### src/rtl/nibble_sub_sched_if.sv
// Request/result bundle for the shared nibble-serial subtractor.
interface nibble_sub_sched_if #(
  parameter int unsigned WIDTH = 16
);
  logic             req0_valid;
  logic             req0_ready;
  logic [WIDTH-1:0] req0_a;
  logic [WIDTH-1:0] req0_b;
  logic             req1_valid;
  logic             req1_ready;
  logic [WIDTH-1:0] req1_a;
  logic [WIDTH-1:0] req1_b;
  logic             res_valid;
  logic             res_ready;
  logic [WIDTH-1:0] res_diff;
  logic             res_borrow;
  logic             res_id;
  logic             busy;

  modport master (
    output req0_valid, req0_a, req0_b, req1_valid, req1_a, req1_b, res_ready,
    input  req0_ready, req1_ready, res_valid, res_diff, res_borrow, res_id, busy
  );

  modport slave (
    input  req0_valid, req0_a, req0_b, req1_valid, req1_a, req1_b, res_ready,
    output req0_ready, req1_ready, res_valid, res_diff, res_borrow, res_id, busy
  );
endinterface

### src/rtl/nibble_sub_sched.sv
// Two-requester round-robin scheduler around one 4-bit borrow-chained subtract
// stage; each WIDTH-bit subtract runs LSB nibble first, one nibble per clock.
module nibble_sub_sched #(
  parameter int unsigned WIDTH = 16
) (
  input  logic             clk,
  input  logic             rst_n,
  nibble_sub_sched_if.slave bus
);
  localparam int unsigned NIB = WIDTH / 4;
  localparam int unsigned IW  = (NIB > 1) ? $clog2(NIB) : 1;
  localparam int unsigned SW  = $clog2(WIDTH);

  typedef enum logic [1:0] {IDLE, RUN, DONE} state_t;

  state_t           state;
  logic [WIDTH-1:0] a_q;
  logic [WIDTH-1:0] b_q;
  logic [WIDTH-1:0] diff_q;
  logic             bin_q;
  logic [IW-1:0]    idx_q;
  logic             id_q;
  logic             rr_last;
  logic             res_valid_q;
  logic [WIDTH-1:0] res_diff_q;
  logic             res_borrow_q;
  logic             res_id_q;
  logic             busy_q;

  logic             rdy0;
  logic             rdy1;
  logic [SW-1:0]    lo;
  logic [4:0]       sub5;
  logic [WIDTH-1:0] diff_nx;

  // Grant logic: only in IDLE, and held low while reset is asserted.
  always_comb begin
    rdy0 = 1'b0;
    rdy1 = 1'b0;
    if (rst_n && state == IDLE) begin
      if (bus.req0_valid && bus.req1_valid) begin
        rdy0 = rr_last;
        rdy1 = ~rr_last;
      end else begin
        rdy0 = bus.req0_valid;
        rdy1 = bus.req1_valid;
      end
    end
  end

  // One nibble of the borrow chain, merged into the working difference.
  always_comb begin
    lo      = SW'({idx_q, 2'b00});
    sub5    = {1'b0, a_q[lo +: 4]} - {1'b0, b_q[lo +: 4]} - {4'b0000, bin_q};
    diff_nx = diff_q;
    diff_nx[lo +: 4] = sub5[3:0];
  end

  always_ff @(posedge clk or negedge rst_n) begin
    if (!rst_n) begin
      state        <= IDLE;
      a_q          <= '0;
      b_q          <= '0;
      diff_q       <= '0;
      bin_q        <= 1'b0;
      idx_q        <= '0;
      id_q         <= 1'b0;
      rr_last      <= 1'b1;
      res_valid_q  <= 1'b0;
      res_diff_q   <= '0;
      res_borrow_q <= 1'b0;
      res_id_q     <= 1'b0;
      busy_q       <= 1'b0;
    end else begin
      case (state)
        IDLE: begin
          if (rdy0 || rdy1) begin
            a_q     <= rdy1 ? bus.req1_a : bus.req0_a;
            b_q     <= rdy1 ? bus.req1_b : bus.req0_b;
            id_q    <= rdy1;
            rr_last <= rdy1;
            bin_q   <= 1'b0;
            idx_q   <= '0;
            busy_q  <= 1'b1;
            state   <= RUN;
          end
        end
        RUN: begin
          diff_q <= diff_nx;
          bin_q  <= sub5[4];
          idx_q  <= idx_q + IW'(1);
          if (idx_q == IW'(NIB - 1)) begin
            res_valid_q  <= 1'b1;
            res_diff_q   <= diff_nx;
            res_borrow_q <= sub5[4];
            res_id_q     <= id_q;
            state        <= DONE;
          end
        end
        DONE: begin
          if (bus.res_ready) begin
            res_valid_q <= 1'b0;
            busy_q      <= 1'b0;
            state       <= IDLE;
          end
        end
        default: state <= IDLE;
      endcase
    end
  end

  assign bus.req0_ready = rdy0;
  assign bus.req1_ready = rdy1;
  assign bus.res_valid  = res_valid_q;
  assign bus.res_diff   = res_diff_q;
  assign bus.res_borrow = res_borrow_q;
  assign bus.res_id     = res_id_q;
  assign bus.busy       = busy_q;
endmodule
### src/flat_wrapper.sv
// flat-port wrapper written by rule: the top's interface ports become plain ports
module nibble_sub_sched_flat 
#(
  parameter int unsigned WIDTH = 16
)
  (clk, rst_n, bus_req0_valid, bus_req0_a, bus_req0_b, bus_req1_valid, bus_req1_a, bus_req1_b, bus_res_ready, bus_req0_ready, bus_req1_ready, bus_res_valid, bus_res_diff, bus_res_borrow, bus_res_id, bus_busy);
  nibble_sub_sched_if #(.WIDTH(WIDTH)) bus_i ();
  input  logic clk;
  input  logic rst_n;
  input wire logic [$bits(bus_i.req0_valid)-1:0] bus_req0_valid;
  input wire logic [$bits(bus_i.req0_a)-1:0] bus_req0_a;
  input wire logic [$bits(bus_i.req0_b)-1:0] bus_req0_b;
  input wire logic [$bits(bus_i.req1_valid)-1:0] bus_req1_valid;
  input wire logic [$bits(bus_i.req1_a)-1:0] bus_req1_a;
  input wire logic [$bits(bus_i.req1_b)-1:0] bus_req1_b;
  input wire logic [$bits(bus_i.res_ready)-1:0] bus_res_ready;
  output wire logic [$bits(bus_i.req0_ready)-1:0] bus_req0_ready;
  output wire logic [$bits(bus_i.req1_ready)-1:0] bus_req1_ready;
  output wire logic [$bits(bus_i.res_valid)-1:0] bus_res_valid;
  output wire logic [$bits(bus_i.res_diff)-1:0] bus_res_diff;
  output wire logic [$bits(bus_i.res_borrow)-1:0] bus_res_borrow;
  output wire logic [$bits(bus_i.res_id)-1:0] bus_res_id;
  output wire logic [$bits(bus_i.busy)-1:0] bus_busy;
  assign bus_i.req0_valid = bus_req0_valid;
  assign bus_i.req0_a = bus_req0_a;
  assign bus_i.req0_b = bus_req0_b;
  assign bus_i.req1_valid = bus_req1_valid;
  assign bus_i.req1_a = bus_req1_a;
  assign bus_i.req1_b = bus_req1_b;
  assign bus_i.res_ready = bus_res_ready;
  assign bus_req0_ready = bus_i.req0_ready;
  assign bus_req1_ready = bus_i.req1_ready;
  assign bus_res_valid = bus_i.res_valid;
  assign bus_res_diff = bus_i.res_diff;
  assign bus_res_borrow = bus_i.res_borrow;
  assign bus_res_id = bus_i.res_id;
  assign bus_busy = bus_i.busy;
  nibble_sub_sched #(.WIDTH(WIDTH)) u_core (.clk(clk), .rst_n(rst_n), .bus(bus_i));
endmodule
### config.mk
export PLATFORM = ihp-sg13g2
export DESIGN_NAME = nibble_sub_sched_flat
export DESIGN_NICKNAME = d
export VERILOG_FILES = /design/src/rtl/nibble_sub_sched_if.sv /design/src/rtl/nibble_sub_sched.sv /design/src/flat_wrapper.sv
export SDC_FILE = /design/constraint.sdc
export NUM_CORES = 1
export LEC_CHECK = 0
export BUFFER_PORTS_ARGS = -buffer_cell sg13g2_buf_2
export CORE_MARGIN = 20
export CORE_UTILIZATION = 40
export DETAILED_ROUTE_END_ITERATION = 12
export PLACE_DENSITY_LB_ADDON = 0.15
export SYNTH_ARGS = -nofsm -noshare
export SYNTH_HDL_FRONTEND = slang
export SYNTH_SLANG_ARGS = --single-unit
### constraint.sdc
create_clock -name clk -period 3 [get_ports clk]
set_input_delay 0.45 -clock clk [delete_from_list [all_inputs] [get_ports clk]]
set_output_delay 0.45 -clock clk [all_outputs]
set_load 0.1 [all_outputs]
==> metrics.md, run 1 <==
| Metric | Value |
|---|---|
| Routability cong. | 0.561 |
| Flop2flop setup slack | 1250 ps |
| Worst setup startpoint | rst_n |
| Post-Route WL | 11500 um |
| Register area share after synthesis | 59.1% |
| Final Hold Vio Count | 0 |
| Worst Hold Depth | 2 |
| Post-Route Skew | 7.85 ps |
| Final instance area | 0.00718 mm2 |
| H-tree Lvls | 4 |
| Final setup vio count | 0 |
| Crit Path Class | primary input to output port |
| Clk slew on worst S/H paths | 30 ps |
| Die Span Y | 161 um |
| Post-cts hold buffer count | 0 |
| Max-fanout violation count | 1 |
| Detailed Route Iter0 Violations | 127 |
| Hold wc startpoint | bus_res_ready |
| Via count | 2419 |
| Crit path time final | 1820 ps |
| Leak Pwr | 479 nW |
| Chip width | 161 um |
| Setup TNS Final | 0 ps |
| Clock Latency Late Sink | 340 ps |
| Share of post-route cells with drive strength above 1 | 26.0% |
| Well tap count | 0 |
| Status | finished with violations |
| Largest net degree at the start of global routing | 17 |
| Final clock period utilization by the worst path | 60.8% |
| Worst Hold Path EP | u_core.state[1] |
| DP HPWL | 9040 um |
| Total grt overflow | 0 |
| Final hold slack | 272 ps |
| Number of I/O pins | 91 |
| Crit-path max FO | 8 |
| Initial antenna violation count | 0 |
| Maximum clock rate | 0.549 GHz |
| CP Capture Type | output port |
| Routed wire length on Metal3 | 5470 um |
| Die Area | 0.0260 mm2 |
| PortBufs | 90 |
| Critical path startpoint category | primary input |
| Cells resized by post-CTS repair | 0 |
| Final nets | 474 |
| Layout area overhead | 21.9% |
| Antenna Violating Nets Remaining | 0 |
| R2R depth | 7 |
| Metal2 WL | 5940 um |
| Worst IR Drop VDD | 6.70 mV |
| Worst Path Required | 2550 ps |
| Worst Hold Class | primary input to flop |
| Mapped Avg Cell Area | 20.7 um2 |
| Row cnt | 31 |
| Deepest clock path buffer count | 2 |
| Cts bufs inserted | 17 |
| Yosys warning count | 1 |
| Most used flip-flop cell after synthesis | dfrbpq_1 |
| Final Slew Violations | 0 |
| Starting Density | 41.6% |
| DRC viols | 0 |
| RSZ-0062 raised after global routing | no |
| PwrDens | 620 mW/mm2 |
| TritonCTS clock tree | built |
| Root buf cell | buf_4 |
| Failing checks | fanout limit |
| First-pass GRT wire length | 17900 um |
| Slew HR | 83.0% |
| Routed length per instance | 27.8 um |
| Setup repair bufs after CTS | 0 |
| Distinct cells, synth | 24 |
| Drt via density | 5.87 |
| Core area | 0.0142 mm2 |
| Cell Area, Placed | 0.00674 mm2 |
| RR Endpoint | u_core.diff_q[11] |
| Clock sinks | 71 |
| Pre-Repair DR Iteration Count | 4 |
| Max-cap viol count | 0 |
| Post-synthesis register bit count | 71 |
| Post-synth design cell area | 0.00589 mm2 |
| Metal4 Routed Length | 41 um |
| Worst slew pin tran | 426 ps |
| Vias in the first global route | 2761 |
| Mapped Cells | 284 |
| Ant. Diodes | 0 |
| Fill count | 813 |
| Syn Nets | 353 |
| Total track usage | 6.23% |
| RR Startpoint | u_core.idx_q[0] |
| Arrival time of the worst setup path | 1370 ps |
registers in the layout, indices dropped and copies added, names as in the netlist:
name and count:
u_core.a_q 16, u_core.b_q 16, u_core.bin_q 1, u_core.bus.busy 1, u_core.bus.res_borrow 1, u_core.bus.res_diff 16, u_core.bus.res_id 1, u_core.bus.res_valid 1
u_core.diff_q 12, u_core.id_q 1, u_core.idx_q 2, u_core.rr_last 1, u_core.state 2
worst max-delay path by stage:
stage,slack [ps],cells after the start,end
floorplan,1360,4,bus_req1_ready
global placement,1180,8,u_core.b_q[6]
detailed placement,1140,8,u_core.b_q[2]
CTS,1180,5,bus_req0_ready
global route,1110,5,bus_req0_ready
finish,1180,5,bus_req0_ready
metal layers:
layer | up-vias | track usage (%) | part of all wire (%)
Metal5 | - | 0 | 0
Metal4 | 0 | 0 | 0.36
Metal3 | 15 | 10.6 | 48
Metal2 | 1088 | 14.8 | 52
Metal1 | 1316 | - | -
cell usage after synthesis, types with 4 or more instances:
library cell | count | share of area, %
dfrbpq_1 | 71 | 59
o21ai_1 | 40 | 6.2
inv_1 | 34 | 3.1
a22oi_1 | 32 | 5.9
mux2_1 | 27 | 8.3
buf_1 | 15 | 1.8
nand2b_1 | 14 | 2.2
nor2_1 | 9 | 1.1
mux4_1 | 8 | 5.2
nand2_1 | 5 | 0.62
xnor2_1 | 5 | 1.2
a21o_1 | 4 | 0.86
area by class of cell:
class	count	area [um2]	share of cell area, %
Clock inverter	9	49.0	0.682
Clock buffer	17	392	5.46
Sequential cell	71	3480	48.4
Timing Repair Buffer	120	1030	14.4
Multi-Input combinational cell	161	2040	28.4
Inverter	34	185	2.58
critical path, stage by stage:
cell    delay [ps]
buf_2          120
buf_1          200
and4_1         190
buf_1          160
buf_2          260
power by group:
part	internal [W]	switching, W
Sequential	0.00194	0.000181
Clock	0.000411	0.000256
Combinational	0.000654	0.00101
Total	0.00300	0.00145
metrics by stage:
step           utilization (%)  worst slack, ps  power (W)  std cells
2_1_floorplan                -             1360    0.00344        284
3_3_place_gp              47.5             1180    0.00381        386
3_5_place_dp              47.5             1140    0.00382        386
4_1_cts                   50.7             1180    0.00450        412
5_1_grt                   50.7             1110    0.00469        412
6_report                  50.7             1180    0.00445        412
cells in the final DEF (no fill, tap or decap):
master	instances
a21o_1	4
dfrbpq_1	71
and2_1	3
or2_1	2
nand2_1	5
mux2_1	27
a21oi_1	3
buf_2	90
buf_4	1
and4_1	2
xnor2_1	5
a22oi_1	32
o21ai_1	40
mux4_1	8
nand2b_1	14
nor2_1	9
xor2_1	1
nor2b_1	3
inv_1	43
a221oi_1	1
buf_8	16
buf_1	30
or3_1	1
nand3b_1	1
cell families (layout without fill, tap and decap cells):
| kind of cell | after synthesis | after routing | synth area share, % |
|---|---|---|---|
| and+or+nand+nor | 40 | 40 | 6.04 |
| muxes | 35 | 35 | 13.5 |
| DFF | 71 | 71 | 59.1 |
| xor gates and xnor gates | 6 | 6 | 1.48 |
| buffers and inverters | 52 | 180 | 6.31 |
| AOI/OAI and AO/OA | 80 | 80 | 13.6 |
Note: power is estimated with default switching activity, not from simulation.
==> run 2, diff against run 1 <==
clock period = 1.8 ns   (was 3 ns; I/O delays follow)
==> metrics.md, run 2 (synthesis results as in run 1) <==
| Metric | Value |
|---|---|
| Largest net degree at the start of global routing | 17 |
| Clk slew on worst S/H paths | 30 ps |
| Starting Density | 41.6% |
| Clock sinks | 71 |
| Setup TNS Final | 0 ps |
| Drt via density | 5.84 |
| First-pass GRT wire length | 17900 um |
| Total design power | 0.00744 W |
| Via count | 2448 |
| Worst slew pin tran | 401 ps |
| Well tap count | 0 |
| Maximum clock rate | 0.616 GHz |
| Critical Path, Cell by Cell | nor2_1 > and4_1 > buf_1 > buf_16 |
| Ant. Diodes | 0 |
| DP HPWL | 9230 um |
| Die Span Y | 161 um |
| Antenna Violating Nets Remaining | 0 |
| Worst Path Required | 1530 ps |
| Fill count | 813 |
| Arrival time of the worst setup path | 1350 ps |
| Failing checks | fanout limit |
| RSZ-0062 raised after global routing | no |
| Total grt overflow | 0 |
| Deepest clock path buffer count | 2 |
| Commonest non-fill, non-tap cells in the layout | buf_2, dfrbpq_1, inv_1, o21ai_1, buf_1 |
| TritonCTS clock tree | built |
| Max-cap viol count | 0 |
| Area of the multi-input gates | 0.00204 mm2 |
| Leak Pwr | 473 nW |
| Layout area overhead | 24.2% |
| Top layer in use | Metal4 |
| Routed wire length on Metal3 | 5540 um |
| Slew HR | 84.0% |
| CP max stage delay | 270 ps |
| Number of I/O pins | 91 |
| Metal2 WL | 5870 um |
| Worst IR Drop VDD | 9.30 mV |
| Post-Route WL | 11500 um |
| Final WS setup | 178 ps |
| Routed length per instance | 27.4 um |
| Clock Latency Late Sink | 330 ps |
| Final instance area | 0.00732 mm2 |
| Row cnt | 31 |
| Final Slew Violations | 0 |
| Total track usage | 6.23% |
| CP top delay family | simple AND/OR/NAND/NOR gates |
| Share of post-route cells with drive strength above 1 | 26.5% |
| Crit path time final | 1620 ps |
| DRC viols | 0 |
| PortBufs | 90 |
| Max-fanout violation count | 1 |
| Final clock period utilization by the worst path | 90.1% |
| Final Hold Vio Count | 0 |
| Vias in the first global route | 2717 |
| Die Area | 0.0260 mm2 |
| Metal4 Routed Length | 84 um |
| Initial antenna violation count | 0 |
| Crit Path Class | flop to output port |
| Cell Area, Placed | 0.00687 mm2 |
| Seq. cell area | 0.00348 mm2 |
| Setup repair bufs after CTS | 0 |
| Routability cong. | 0.551 |
| Post-cts hold buffer count | 0 |
| Final setup vio count | 0 |
| Post-Route Skew | 2.89 ps |
| CP Capture Type | output port |
| Most common cell after layout, fill and taps aside | buf_2 |
| Chip width | 161 um |
| CP Buf/Inv Count | 2 |
| Core area | 0.0142 mm2 |
| H-tree Lvls | 4 |
| Final hold slack | 83.6 ps |
| Cts bufs inserted | 17 |
| Crit-path max FO | 8 |
| Pre-Repair DR Iteration Count | 4 |
| Worst Hold Class | primary input to flop |
| CP max stage cell | and4_1 |
| Critical path startpoint category | flop |
| Detailed Route Iter0 Violations | 64 |
| Pre-CTS setup slack | 258 ps |
| Cells resized by post-CTS repair | 0 |
| Status | finished with violations |
| PwrDens | 1020 mW/mm2 |
| Final nets | 481 |
| Root buf cell | buf_4 |
[run 2: changes by cell type in the layout (fill, tap and decap cells not counted), sizes merged]
| cell | before | now |
|---|---|---|
| buf | 137 | 144 |
[run 2: through the flow]
step / cells / util, %
floorplan: 284 / -
global placement: 393 / 48.5
detailed placement: 393 / 48.5
CTS: 419 / 51.6
global route: 419 / 51.6
finish: 419 / 51.6
[run 2: layout make-up]
| cell class | count | area share [%] |
|---|---|---|
| timing repair buffer | 127 | 16.0 |
| clock inverter | 9 | 0.670 |
| sequential | 71 | 47.5 |
| inverter | 34 | 2.53 |
| multi-input combinational | 161 | 27.9 |
| clock buffer | 17 | 5.36 |
[run 2: routing by layer]
metal,GRT usage (%),vias to the layer above
Metal5,0,-
Metal4,0,0
Metal3,10.7,22
Metal2,14.7,1099
Metal1,-,1327
[run 2: power by group]
part           internal [W]  switching [W]
Sequential          0.00323       0.000298
Clock              0.000684       0.000428
Combinational       0.00113        0.00167
[run 2: final timing paths]
kind                                 start                      to  slack, ps  cells after the start
max                        u_core.state[1]          bus_req0_ready        180                      4
min                          bus_res_ready         u_core.state[1]         80                      2
max reg2reg                u_core.idx_q[0]        u_core.diff_q[3]        280                      7
min reg2reg                 u_core.b_q[15]          u_core.b_q[15]        300                      2
max in group asynchronous            rst_n  u_core.bus.res_diff[3]        780                      5
min in group asynchronous            rst_n          u_core.rr_last        160                      1
==> run 3, diff against run 2 <==
CORE_UTILIZATION = 33   (was 40)
SETUP_SLACK_MARGIN = 0.3   (was default)
SLEW_MARGIN = 10   (was default)
==> metrics.md, run 3 (synthesis results as in run 1) <==
| Metric | Value |
|---|---|
| Status | finished with violations |
| Failing checks | fanout limit |
| Antenna Violating Nets Remaining | 0 |
| Commonest non-fill, non-tap cells in the layout | buf_2, dfrbpq_1, inv_1, o21ai_1, a22oi_1 |
| Ant. Diodes | 0 |
| Pre-Repair DR Iteration Count | 4 |
| Die Span Y | 174 um |
| Routed wire length on Metal3 | 5760 um |
| Worst slew pin tran | 432 ps |
| Row cnt | 34 |
| Final setup vio count | 0 |
| Final Hold Vio Count | 0 |
| Final clock period utilization by the worst path | 80.0% |
| Maximum clock rate | 0.694 GHz |
| Metal4 Routed Length | 16 um |
| Max-cap viol count | 0 |
| H-tree Lvls | 4 |
| Post-Route WL | 12000 um |
| Total grt overflow | 0 |
| Setup TNS Final | 0 ps |
| Well tap count | 0 |
| Core area | 0.0171 mm2 |
| PortBufs | 90 |
| Final nets | 482 |
| Routability cong. | 0.561 |
| RR Startpoint | u_core.idx_q[0] |
| Metal3 GRT Util | 9.64% |
| Post-cts hold buffer count | 0 |
| Most common cell after layout, fill and taps aside | buf_2 |
| Detailed Route Iter0 Violations | 83 |
| R2R depth | 6 |
| Clock Latency Late Sink | 340 ps |
| Total track usage | 5.57% |
| Number of I/O pins | 91 |
| DRC viols | 0 |
| Critical path startpoint category | flop |
| Flop2flop setup slack | 430 ps |
| Post-Route Skew | 3.44 ps |
| Metal2 WL | 6270 um |
| Clk slew on worst S/H paths | 40 ps |
| Clock sinks | 71 |
| Root buf cell | buf_4 |
| Routed length per instance | 28.7 um |
| Deepest clock path buffer count | 2 |
| Worst IR Drop VDD | 8.85 mV |
| Initial antenna violation count | 0 |
| Finished Core Util | 42.9% |
| Fin cells | 420 |
| GRT Metal2 Usage | 13.0% |
| Total design power | 0.00749 W |
| Via count | 2442 |
| Worst Hold Class | primary input to flop |
| PwrDens | 1020 mW/mm2 |
| Worst Hold Depth | 2 |
| Cts bufs inserted | 17 |
| Die Area | 0.0301 mm2 |
| Leak Pwr | 657 nW |
| Worst Hold Path EP | u_core.state[1] |
| Arrival time of the worst setup path | 1170 ps |
| Drt via density | 5.81 |
| Chip width | 174 um |
| RSZ-0062 raised after global routing | yes |
| First-pass GRT wire length | 18600 um |
| Pre-CTS setup slack | 276 ps |
| RR Endpoint | u_core.diff_q[3] |
| Crit-path max FO | 8 |
| Crit Path Class | flop to output port |
| Final Slew Violations | 0 |
| Largest net degree at the start of global routing | 17 |
| Final WS setup | 360 ps |
| CP Capture Type | output port |
| Vias in the first global route | 2780 |
| Worst Path Required | 1530 ps |
| Hold wc startpoint | bus_res_ready |
| GRT Max-Usage Layer | Metal2 |
| Max-fanout violation count | 1 |
| Post-placement cell count | 394 |
| Starting Density | 34.4% |
| Layout area overhead | 25.0% |
| DP HPWL | 9660 um |
| Metal4 GRT Util | 0% |
| TritonCTS clock tree | built |
| Slew HR | 82.8% |
| Crit path time final | 1440 ps |
| Share of post-route cells with drive strength above 1 | 28.8% |
run 3: changes by cell type in the layout (fill, tap and decap cells not counted), sizes merged:
cell  change
buf       +1
run 3: worst max-delay path: stages (launching register included):
cell and delay (ps):
dfrbpq_2 220, nor2_2 70, and4_2 210, buf_4 130, buf_2 100, buf_16 90
run 3: final cells by class:
type                            count  area, um2
Fill cell                        1039       9790
Sequential cell                    71       3480
Timing Repair Buffer              128       1200
Clock buffer                       17        392
Inverter                           34        185
Multi-Input combinational cell    161       2050
Clock inverter                      9       49.0
run 3: power breakdown:
part           internal (W)  total, W  switching (W)
Sequential          0.00323   0.00355       0.000315
Clock              0.000685   0.00112       0.000438
Combinational       0.00115   0.00282        0.00167
run 3: worst max path at each step:
stage                    startpoint  depth (start not counted)  slack (ps)                to
global route        u_core.state[1]                          5         270    bus_req1_ready
global placement    u_core.idx_q[0]                          7         330  u_core.diff_q[3]
floorplan            bus_req0_valid                          6         430    u_core.b_q[10]
detailed placement  u_core.idx_q[0]                          7         280  u_core.diff_q[3]
finish              u_core.state[1]                          5         360    bus_req1_ready
CTS                 u_core.state[1]                          5         280    bus_req1_ready
run 3: repair_timing:
action                                  CTS  global route
endpoints found under the setup margin   10            13
pin swaps                                 1             0
gates resized for setup                   9             5
hold endpoints to repair                  0             0
setup buffers                             0             0
run 3: routing by layer:
layer	share of wire, %	vias up
Metal1	-	1328
Metal5	0	-
Metal3	48	10
Metal2	52	1104
Metal4	0.13	0
run 3: metrics by stage:
stage	cell area [um2]	hold slack [ps]
after CTS	7350	75.7
after detailed placement	6880	290
after floorplan	5890	276
after global routing	7360	59.4
after global placement	6880	288
final	7360	82.4
